## src/rtl/muldiv_unit.sv

```systemverilog
// muldiv_unit: iterative RV32M/RV64M multiply/divide with start/busy/done handshake and flush.
// Define MULDIV_FASTPATH_EN to complete divide-by-zero and signed-overflow divides without iterating.
module muldiv_unit #(
    parameter int XLEN = 32
) (
    input  logic            clk,
    input  logic            rst,
    input  logic            start_i,
    input  logic [2:0]      op_i,
    input  logic [XLEN-1:0] a_i,
    input  logic [XLEN-1:0] b_i,
    input  logic            flush_i,
    output logic            busy_o,
    output logic            done_o,
    output logic [XLEN-1:0] result_o
);
    localparam int CW = $clog2(XLEN + 1);
    localparam logic [XLEN-1:0] MIN = {1'b1, {(XLEN-1){1'b0}}};

    typedef enum logic [1:0] {IDLE, BUSY, DONE} state_e;

    state_e              state_q, state_d;
    logic [CW-1:0]       cnt_q, cnt_d;
    logic [2*XLEN-1:0]   acc_q, acc_d;
    logic [XLEN-1:0]     m_q, m_d, sval_q, sval_d, res_q, res_d;
    logic [2:0]          op_q, op_d;
    logic                neg_q, neg_d, an_q, an_d, spec_q, spec_d;

    logic                sa_en, sb_en, a_neg, b_neg, b_zero, ovf, spec;
    logic [XLEN-1:0]     a_mag, b_mag, spec_val, q_s, r_s, fin;
    logic [XLEN:0]       sum, rem_sh, diff;
    logic [2*XLEN-1:0]   acc_step, prod_s;

    assign sa_en    = op_i[2] ? ~op_i[0] : (op_i[1] ^ op_i[0]);
    assign sb_en    = op_i[2] ? ~op_i[0] : (op_i[1:0] == 2'b01);
    assign a_neg    = sa_en & a_i[XLEN-1];
    assign b_neg    = sb_en & b_i[XLEN-1];
    assign a_mag    = a_neg ? -a_i : a_i;
    assign b_mag    = b_neg ? -b_i : b_i;
    assign b_zero   = (b_i == '0);
    assign ovf      = ~op_i[0] & (a_i == MIN) & (&b_i);
    assign spec     = op_i[2] & (b_zero | ovf);
    assign spec_val = b_zero ? (op_i[1] ? a_i : '1) : (op_i[1] ? '0 : MIN);

    // Low half of acc holds multiplier bits (multiply) or dividend/quotient bits (divide).
    assign sum      = {1'b0, acc_q[2*XLEN-1:XLEN]} + ({1'b0, m_q} & {(XLEN+1){acc_q[0]}});
    assign rem_sh   = {acc_q[2*XLEN-1:XLEN], acc_q[XLEN-1]};
    assign diff     = rem_sh - {1'b0, m_q};
    assign acc_step = op_q[2] ? (diff[XLEN] ? {rem_sh[XLEN-1:0], acc_q[XLEN-2:0], 1'b0}
                                            : {diff[XLEN-1:0], acc_q[XLEN-2:0], 1'b1})
                              : {sum, acc_q[XLEN-1:1]};
    assign prod_s   = neg_q ? -acc_step : acc_step;
    assign q_s      = neg_q ? -acc_step[XLEN-1:0] : acc_step[XLEN-1:0];
    assign r_s      = an_q ? -acc_step[2*XLEN-1:XLEN] : acc_step[2*XLEN-1:XLEN];
    assign fin      = spec_q ? sval_q
                    : ~op_q[2] ? ((op_q[1:0] == 2'b00) ? prod_s[XLEN-1:0] : prod_s[2*XLEN-1:XLEN])
                    : (op_q[1] ? r_s : q_s);

    always_comb begin
        state_d = state_q;
        cnt_d   = cnt_q;
        acc_d   = acc_q;
        m_d     = m_q;
        op_d    = op_q;
        neg_d   = neg_q;
        an_d    = an_q;
        spec_d  = spec_q;
        sval_d  = sval_q;
        res_d   = res_q;
        if (flush_i) begin
            state_d = IDLE;
        end else if (state_q == BUSY) begin
            acc_d = acc_step;
            cnt_d = cnt_q + CW'(1);
            if (cnt_q == CW'(XLEN - 1)) begin
                state_d = DONE;
                res_d   = fin;
            end
        end else if (start_i) begin
            state_d = BUSY;
            cnt_d   = '0;
            acc_d   = {{XLEN{1'b0}}, op_i[2] ? a_mag : b_mag};
            m_d     = op_i[2] ? b_mag : a_mag;
            op_d    = op_i;
            neg_d   = a_neg ^ b_neg;
            an_d    = a_neg;
            spec_d  = spec;
            sval_d  = spec_val;
`ifdef MULDIV_FASTPATH_EN
            if (spec) begin
                state_d = DONE;
                res_d   = spec_val;
            end
`endif
        end else if (state_q == DONE) begin
            state_d = IDLE;
        end
    end

    always_ff @(posedge clk or negedge rst) begin
        if (!rst) begin
            state_q <= IDLE;
            cnt_q   <= '0;
            acc_q   <= '0;
            m_q     <= '0;
            op_q    <= '0;
            neg_q   <= 1'b0;
            an_q    <= 1'b0;
            spec_q  <= 1'b0;
            sval_q  <= '0;
            res_q   <= '0;
        end else begin
            state_q <= state_d;
            cnt_q   <= cnt_d;
            acc_q   <= acc_d;
            m_q     <= m_d;
            op_q    <= op_d;
            neg_q   <= neg_d;
            an_q    <= an_d;
            spec_q  <= spec_d;
            sval_q  <= sval_d;
            res_q   <= res_d;
        end
    end

    assign busy_o   = (state_q == BUSY);
    assign done_o   = (state_q == DONE);
    assign result_o = res_q;
endmodule

```

## config.mk

```make
export PLATFORM = asap7
export DESIGN_NAME = muldiv_unit
export DESIGN_NICKNAME = d
export VERILOG_FILES = /design/src/rtl/muldiv_unit.sv
export SDC_FILE = /design/constraint.sdc
export NUM_CORES = 1
export LEC_CHECK = 0
export ABC_AREA = 1
export ABC_CLOCK_PERIOD_IN_PS = 1610
export BUFFER_PORTS_ARGS = -buffer_cell BUFx2_ASAP7_75t_R
export CORE_UTILIZATION = 45
export CORNER = TC
export CTS_BUF_LIST = BUFx16f_ASAP7_75t_R
export DETAILED_ROUTE_END_ITERATION = 8
export PLACE_DENSITY = 0.63
export SLEW_MARGIN = 25
export SYNTH_ARGS = -nofsm -noshare
export SYNTH_HDL_FRONTEND = slang
export SYNTH_SLANG_ARGS = --single-unit
```

## constraint.sdc

```tcl
# times in ps, capacitances in fF
create_clock -name clk -period 1610 [get_ports clk]
set_input_delay 241.5 -clock clk [delete_from_list [all_inputs] [get_ports clk]]
set_output_delay 241.5 -clock clk [all_outputs]
set_load 1 [all_outputs]
```

==> results of run 1 <==
[per-layer routing]
layer	track usage (%)	vias up	wire, um
M1	-	10328	-
M2	33.03	16389	3849
M3	30.78	2247	5590
M4	4.344	176	1355
M5	2.674	8	261
M6	0.1310	0	17
M7	0	-	0
[path summary, 6_finish.rpt]
| path | startpoint | endpoint |
|---|---|---|
| worst max-delay path | m_q[1] | result_o[16] |
| worst max register to register | m_q[1] | result_o[16] |
| worst min-delay path | sval_q[7] | sval_q[7] |
| min in group asynchronous | rst | acc_q[36] |
| worst min register to register | sval_q[7] | sval_q[7] |
| max in group asynchronous | rst | acc_q[29] |
[cell families after synthesis]
kind of cell / after synthesis
AND/OR/NAND/NOR: 1069
AO/OA/AOI/OAI: 1062
buffers and inverters: 559
XOR/XNOR: 224
flip-flops: 174
adder cells (fa/ha/maj): 2
other: 1
[cell type report]
| type | count | area share (%) |
|---|---|---|
| clock inverters | 15 | 1.050 |
| inverters | 404 | 4.768 |
| clock buffers | 17 | 1.449 |
| repair buffers | 138 | 3.389 |
| well taps | 258 | 1.999 |
| multi-input cells | 2357 | 67.80 |
| tie cells | 174 | 2.022 |
| flip-flops and latches | 174 | 17.52 |
[power by group]
part | internal [mW] | leakage, nW | switching (mW) | total, mW
logic | 0.312 | 241 | 0.539 | 0.851
clock network | 0.0811 | 11.6 | 0.0723 | 0.153
registers | 0.121 | 28.6 | 0.0360 | 0.157
[stage by stage]
step	setup slack (ps)	power [mW]	area, um^2
after floorplan	928.9	0.8796	359.4
after global placement	792.2	0.9883	364.1
after detailed placement	785.8	0.9908	364.7
after CTS	795.4	1.145	374.1
after global routing	760.3	1.192	376.4
final	776.8	1.161	376.4
[worst max-delay path, cell delays in order, from the launching register on]
cell,delay [ps]
DFFASRHQNx1,88
INVx1,40
FAx1,46
INVx1,26
NOR2x1,17
OAI21x1,11
OAI21x1,24
NAND2x1,15
AOI21x1,25
OAI21x1,31
NAND2x2,76
BUFx3,75
NAND2x2,17
AOI21x1,42
NOR2x2,40
NAND2x2,32
NOR2x2,27
NAND2x2,31
NAND2x2,18
XOR2x2,37
OAI21x1,10
OAI21x1,20
NOR2x1,20
OAI21x1,16
[cell usage in the layout (no fill, tap or decap), types with 28 or more instances in the layout]
cell type	netlist	layout
TIEHIx1	1	174
AO21x1	236	235
DFFASRHQNx1	174	174
AOI21x1	286	286
AO22x1	33	33
INVx1	390	387
NAND2x1	364	364
AOI22x1	31	31
OAI21x1	259	259
OA21x2	135	135
XNOR2x2	37	37
NOR2x1	395	395
AO221x1	28	28
OAI22x1	31	31
BUFx2	117	103
NAND3x1	30	30
XOR2x2	184	184
AND2x2	96	96
AND3x1	62	62
[state kept, by name, summed over array words and instances, names as in the netlist]
register,flops
acc_q,64
an_q,1
cnt_q,6
m_q,32
neg_q,1
op_q,3
result_o,32
spec_q,1
state_q,2
sval_q,32
==> flow_metrics.tcl, run 1 <==
set metrics [dict create \
    layout.nets 3339 \
    synth_top_area_share_pct 18.75 \
    status "complete, no violations" \
    maxCapViolCount 0 \
    vias 29148 \
    synth.most_common_cell "NOR2x1" \
    cts_hold_buffers 0 \
    worstSetupPathType "reg -> reg" \
    drt_pass1_iterations 4 \
    final_cells 3537 \
    rr_worst_depth 23 \
    syn_inst 3091 \
    dieWidth_um 29.96 \
    synth_comb_area_leader "compound AO/OA/AOI/OAI gates" \
    n_antenna_cell 0 \
    grt_pass1_wl_mm 15.88 \
    cts_setup_buffers 0 \
    io_pins 105 \
    ys_seq_area_share_pct 18.75 \
    clk_pin_slew_ps 16 \
    grt_usage_pct 14.63 \
    endpoint_kind "flip-flop" \
    slew_headroom_pct 28.33 \
    regArea_um2 65.96 \
    clockBufferDepth 2 \
    fin_tns_setup_ps 0 \
    fillers 4134 \
    rsz0062_at_grt "no" \
    r2r_slack_ps 777 \
    synthTopCellsByCount "NOR2x1, INVx1, NAND2x1" \
    h-tree-depth 4 \
    synth_top_cell_by_area "DFFASRHQNx1" \
    fin_hold_ws_ps 56.69 \
    dp_cells 3499 \
    arrival_ps 874 \
    cts_tree "done" \
    dieHeight_um 29.96 \
    io_buffers 104 \
    viasPerCell 8.241 \
    cp-start-kind "flip-flop" \
    synth-simple-area-share_pct 28.52 \
    powerDensity_mw_per_mm2 3085 \
    multi_input_area_um2 255.2 \
    drc 0 \
    finalSetupViolCount 0 \
    hpwl_mm 8.984 \
    synth_async_sr_flop_share_pct 100.0 \
    num_rows 103 \
    period_minus_slack_ps 833.2 \
    ir_worst_vdd_mv 0.9898 \
    finalMaxSlewViolations 0 \
    finalHoldViolations 0 \
    syn_area_per_cell_um2 0.1138 \
    ys_ff_latch 174 \
    leakagePower_nw 281.0 \
    synth-xor-area-share_pct 10.22 \
    utilization_pct 48.48 \
    syn2layout_area_growth_pct 7.000 \
    insertion_delay_ps 66 \
    synthTopCellsByArea "DFFASRHQNx1, NOR2x1, AOI21x1" \
    syn_area_um2 351.8 \
    worstPathRequired_ps 1651 \
    core_um2 776.4 \
    hp-class "reg -> reg" \
    min_period_over_period_pct 51.75 \
    drtIter0Drc 592 \
    cts_resized 0 \
    ys.flop_type "DFFASRHQNx1" \
    cts_buffers 17 \
    grt_pass1_vias 25110 \
    synth_warnings 1 \
    synth_compound_area_share_pct 33.68 \
    ant_nets 0 \
    start_util_pct 45.31 \
    holdPathStages 1 \
    clockRootBuffer "BUFx16f" \
    grt_max_degree 93 \
    wl_per_cell_um 3.131 \
    worst_slew_pin_slew_ps 229.4 \
    finalWirelength_mm 11.07 \
    skew_ps 8.832 \
    layout-drive-gt1-share_pct 21.50 \
    max_freq_ghz 1.200 \
    crit_fanout 27 \
    grt-ovfl-total 0 \
    synthDistinctLibCells 43 \
    yosys.area_share.adder_pct 0.1160 \
    clock_sinks 174 \
    place.gp.congestion 0.6400 \
    dieArea_um2 897.5 \
]
Note: power is estimated with default switching activity, not from simulation.
==> run 2, diff against run 1 <==
ABC_AREA = 0   (was 1)
ABC_CLOCK_PERIOD_IN_PS = 700   (was 1610)
PLACE_DENSITY = 0.66   (was 0.63)
clock period = 700 ps   (was 1610 ps; I/O delays follow)
==> flow_metrics.tcl, run 2 <==
set metrics [dict create \
    drc 0 \
    h-tree-depth 4 \
    synth_top_area_share_pct 20.19 \
    largest_reg_flops 64 \
    io_pins 105 \
    clk_pin_slew_ps 14 \
    cpPeakStageDelay_ps 78 \
    place.gp.congestion 0.6415 \
    ys_ff_latch 174 \
    worst_slew_pin_slew_ps 247.9 \
    layout_commonest_cell "AO21x1" \
    hpwl_mm 7.921 \
    ys_seq_area_share_pct 20.19 \
    clockBufferDepth 2 \
    maxCapViolCount 0 \
    synthTopCellsByArea "DFFASRHQNx1, XNOR2x2, AO21x1" \
    dieWidth_um 28.95 \
    viasPerCell 8.794 \
    top_register "acc_q" \
    leakagePower_nw 286.9 \
    status "complete, no violations" \
    max_freq_ghz 1.460 \
    finalMaxSlewViolations 0 \
    synthTopCellsByCount "AO21x1, AND2x2, INVx1" \
    path_buf_inv 1 \
    dpl_cell_area_um2 346.0 \
    grt_pass1_wl_mm 14.48 \
    dp_slack_ps -15.59 \
    grt_usage_pct 14.07 \
    arrival_ps 743 \
    dieHeight_um 28.95 \
    insertion_delay_ps 69 \
    cp-start-kind "flip-flop" \
    finalHoldViolations 0 \
    layout.nets 2988 \
    ir_worst_vdd_mv 3.247 \
    finalSetupViolCount 0 \
    synth_top_cell_by_area "DFFASRHQNx1" \
    syn2layout_area_growth_pct 9.389 \
    hp-class "in -> async" \
    grt_pass1_vias 23782 \
    syn_area_um2 326.7 \
    fin_tns_setup_ps 0 \
    finalPower_mw 2.363 \
    rsz0062_at_grt "no" \
    worstPathRequired_ps 759 \
    path_cells "BUFx3 > OR3x1 > FAx1 > OA211x2 > OA31x2 > AO31x2 > AOI22x1 > OA21x2 > OA21x2 > XOR2x2 > AO22x2 > AND3x1 > AND4x1 > AO21x1 > XNOR2x2 > AO221x1 > OA211x2" \
    critPathTopFamily "compound AO/OA/AOI/OAI gates" \
    cts_hold_buffers 0 \
    syn_inst 2667 \
    drtIter0Drc 716 \
    drt_pass1_iterations 4 \
    clock_sinks 174 \
    layout-drive-gt1-share_pct 42.21 \
    min_period_over_period_pct 97.83 \
    cpMaxStageDelayCell "DFFASRHQNx1" \
    synth.most_common_cell "AO21x1" \
    slew_headroom_pct 22.52 \
    final_cell_area_um2 357.4 \
    utilization_pct 49.72 \
    ys.flop_type "DFFASRHQNx1" \
    vias 27931 \
    endpoint_kind "flip-flop" \
    synth_async_sr_flop_share_pct 100.0 \
    ant_nets 0 \
    start_util_pct 45.45 \
    synthDistinctLibCells 51 \
    syn_area_per_cell_um2 0.1225 \
    skew_ps 11.74 \
    crit_fanout 6 \
    num_rows 99 \
    clockRootBuffer "BUFx16f" \
    synth_warnings 1 \
    dieArea_um2 837.8 \
    io_buffers 104 \
    period_minus_slack_ps 684.8 \
    wl_per_cell_um 3.176 \
    layout_setup_ws_ps 15.16 \
    core_um2 718.8 \
    grt-ovfl-total 0 \
    cts_buffers 17 \
    layout_common_cells "AO21x1, AND2x2, INVx1" \
    n_antenna_cell 0 \
    grt_max_degree 104 \
    finalWirelength_mm 10.09 \
    worstSetupPathType "reg -> reg" \
    cts_tree "done" \
    powerDensity_mw_per_mm2 6612 \
]
run 2: changes by cell type after synthesis, moves of 149 or more:
| cell | previous run | this run |
|---|---|---|
| XNOR2x2 | 37 | 186 |
| AOI21x1 | 286 | 58 |
| NAND2x1 | 364 | 150 |
| OAI21x1 | 259 | 79 |
| INVx1 | 390 | 205 |
| NOR2x1 | 395 | 83 |
run 2: metrics by stage:
step / hold WS, ps / std cells
floorplan: 54.75 / 2840
global placement: 57.47 / 3125
detailed placement: 57.86 / 3128
CTS: 53.47 / 3160
global route: 58.84 / 3176
finish: 56.93 / 3176
run 2: final timing paths:
path / from / to / slack (ps) / cells past startpoint
worst max-delay path: acc_q[0] / result_o[28] / 15 / 17
worst min-delay path: rst / cnt_q[2] / 57 / 1
worst max register to register: acc_q[0] / result_o[28] / 15 / 17
worst min register to register: result_o[1] / result_o[1] / 58 / 1
max in group asynchronous: rst / acc_q[38] / 486 / 2
min in group clk: result_o[1] / result_o[1] / 58 / 1
run 2: final cells by class:
class / instances / area, um^2
sequential: 174 / 65.96
timing repair buffer: 261 / 22.83
clock inverter: 15 / 3.353
multi-input combinational: 2076 / 235.6
fill: 3713 / 361.4
tap: 248 / 7.232
clock buffer: 17 / 5.453
tie: 174 / 7.611
inverter: 211 / 9.346
run 2: per-layer routing:
metal	up-vias	wire [um]	global-route usage [%]
M1	9799	-	-
M2	15509	3475	32.77
M3	2414	4838	27.80
M4	203	1504	5.333
M5	6	262	2.798
M6	0	4	0
M7	-	0	0
run 2: worst register-to-register path: stages (launching register included):
cell and delay, ps:
DFFASRHQNx1 78, BUFx3 31, OR3x1 36, FAx1 49, OA211x2 47, OA31x2 34
AO31x2 31, AOI22x1 26, OA21x2 38, OA21x2 28, XOR2x2 34, AO22x2 37
AND3x1 46, AND4x1 46, AO21x1 27, XNOR2x2 35, AO221x1 28, OA211x2 32
run 2: kinds of logic after synthesis:
group,synth area share (%)
other,0.01339
AO/OA/AOI/OAI,33.74
flip-flops,20.19
AND/OR/NAND/NOR,23.53
adder cells (fa/ha/maj),1.089
buffers and inverters,7.992
XOR/XNOR,13.45
run 2: timing repair:
| action | 4_1_cts | 5_1_grt |
|---|---|---|
| gates resized for setup | 0 | 19 |
| hold endpoints to repair | 0 | 0 |
| setup buffers | 0 | 13 |
| setup endpoints to repair | 0 | 10 |
run 2: power breakdown:
group / total, mW / switching, mW / leakage [nW] / internal [mW]
clock: 0.335 / 0.154 / 10.9 / 0.182
sequential: 0.342 / 0.0589 / 28.8 / 0.283
combinational: 1.69 / 0.876 / 247 / 0.810
total: 2.36 / 1.09 / 287 / 1.27
==> run 3, diff against run 2 <==
ABC_CLOCK_PERIOD_IN_PS = 565   (was 700)
clock period = 565 ps   (was 700 ps; I/O delays follow)
==> flow_metrics.tcl, run 3 (synthesized netlist as in run 2, its figures left out) <==
set metrics [dict create \
    drtIter0Drc 796 \
    cpPeakStageDelay_ps 72 \
    cts_tree "done" \
    r2r-start "acc_q[0]" \
    hpwl_mm 8.596 \
    path_buf_inv 1 \
    clockRootBuffer "BUFx16f" \
    critPathTopFamily "compound AO/OA/AOI/OAI gates" \
    powerDensity_mw_per_mm2 8502 \
    finalSetupViolCount 33 \
    r2r-end "result_o[19]" \
    viasPerCell 8.286 \
    dp_cells 3525 \
    grt-ovfl-total 0 \
    worst_slew_pin_slew_ps 226.2 \
    top_register "acc_q" \
    dr_wl_m4_mm 1.631 \
    dieWidth_um 28.95 \
    layout_setup_ws_ps -115.1 \
    multi_input_area_um2 237.8 \
    n_antenna_cell 0 \
    layout.nets 3422 \
    violations "negative hold slack, negative setup slack" \
    finalMaxSlewViolations 0 \
    layout_common_cells "BUFx3, AO21x1, INVx1" \
    drc 0 \
    min_period_over_period_pct 120.4 \
    start_util_pct 45.45 \
    insertion_delay_ps 103 \
    h-tree-depth 4 \
    io_pins 105 \
    worstPathRequired_ps 602 \
    grt_pass1_wl_mm 15.40 \
    drt_pass1_iterations 4 \
    clock_sinks 174 \
    period_minus_slack_ps 680.1 \
    dieArea_um2 837.8 \
    skew_ps 47.20 \
    largest_reg_flops 64 \
    cp-start-kind "flip-flop" \
    io_buffers 104 \
    rr_worst_depth 17 \
    arrival_ps 718 \
    crit_fanout 5 \
    r2r_slack_ps -115 \
    finalHoldViolations 1 \
    path_cells "BUFx3 > OR3x1 > FAx1 > OA211x2 > OA31x2 > AO31x2 > AOI22x1 > XNOR2x2 > NAND2x1 > OA31x2 > AND4x2 > AND5x2 > AO21x1 > XNOR2x2 > AO221x1 > OA211x2 > AOI211x1" \
    syn2layout_area_growth_pct 22.43 \
    final_cells 3610 \
    wl_per_cell_um 2.944 \
    num_rows 99 \
    finalWirelength_mm 10.63 \
    cts_buffers 17 \
    cpMaxStageDelayCell "DFFASRHQNx1" \
    fillers 3747 \
    dieHeight_um 28.95 \
    vias 29911 \
    ir_worst_vdd_mv 4.057 \
    regArea_um2 65.96 \
    layout_commonest_cell "BUFx3" \
    layout-drive-gt1-share_pct 50.21 \
    max_freq_ghz 1.470 \
    clockBufferDepth 2 \
    drt-m2-wl_mm 3.593 \
    hp-class "in -> async" \
    slew_headroom_pct 29.30 \
    core_um2 718.8 \
    fin_hold_ws_ps -2.821 \
    clk_pin_slew_ps 17 \
    maxCapViolCount 0 \
    grt_max_degree 70 \
    endpoint_kind "flip-flop" \
    wl_m3_mm 5.140 \
    status "finished with violations" \
    worstSetupPathType "reg -> reg" \
    ant_nets 0 \
    rsz0062_at_grt "yes" \
    dp_slack_ps -74.57 \
    grt_usage_pct 14.93 \
    place.gp.congestion 0.6533 \
    leakagePower_nw 356.8 \
    grt_pass1_vias 26007 \
]
[run 3: changes by cell type in the layout (fill, tap and decap cells not counted), sizes merged]
cell | before | now
BUF | 278 | 712
CKINVDC | 8 | 9
INV | 218 | 217
[run 3: timing repair]
| action | in CTS | in global routing |
|---|---|---|
| setup buffers | 27 | 27 |
| endpoints found under the hold margin | 0 | 6 |
| setup endpoints to repair | 32 | 33 |
| hold buffers | 0 | 1 |
| resized for setup | 33 | 21 |
| pin swaps | 68 | 55 |
| gates cloned | 1 | 0 |
[run 3: cell type report]
type | instances | share of cell area, %
clock buffers | 17 | 1.363
clock inverters | 15 | 0.9222
inverters | 211 | 2.340
multi-input cells | 2076 | 59.45
flip-flops and latches | 174 | 16.49
well taps | 248 | 1.808
tie cells | 174 | 1.903
repair buffers | 695 | 15.72
[run 3: worst max path at each step]
stage	from	end	slack, ps	depth (start not counted)
finish	acc_q[0]	result_o[19]	-115	17
global route	acc_q[0]	result_o[19]	-122	17
CTS	acc_q[0]	result_o[20]	-73	17
detailed placement	acc_q[0]	result_o[28]	-75	18
global placement	acc_q[0]	result_o[28]	-72	18
floorplan	acc_q[0]	result_o[19]	-136	22
[run 3: power by group]
part,internal (mW),switching [mW]
Combinational,1.36,1.18
Clock,0.233,0.204
Sequential,0.350,0.0669
Total,1.94,1.46
[run 3: per-layer routing]
layer  GRT usage [%]  vias to the layer above  share of wire (%)
M4             5.638                      205                 15
M7                 0                        -                  0
M5             2.855                        0                2.5
M1                 -                    10668                  -
M6                 0                        0                  0
M3             29.97                     2517                 48
M2             34.36                    16521                 34
[run 3: through the flow]
stage | power, mW | hold slack (ps) | setup TNS (ps) | utilization (%) | area (um^2)
floorplan | 2.150 | 54.75 | -3893 | - | 336.7
global route | 3.485 | 4.653 | -2904 | 55.65 | 400.0
finish | 3.401 | -2.821 | -2666 | 55.65 | 400.0
detailed placement | 2.842 | 58.46 | -3503 | 53.27 | 382.9
global placement | 2.820 | 57.98 | -3232 | 53.27 | 382.9
CTS | 3.325 | 21.65 | -1785 | 55.10 | 396.1
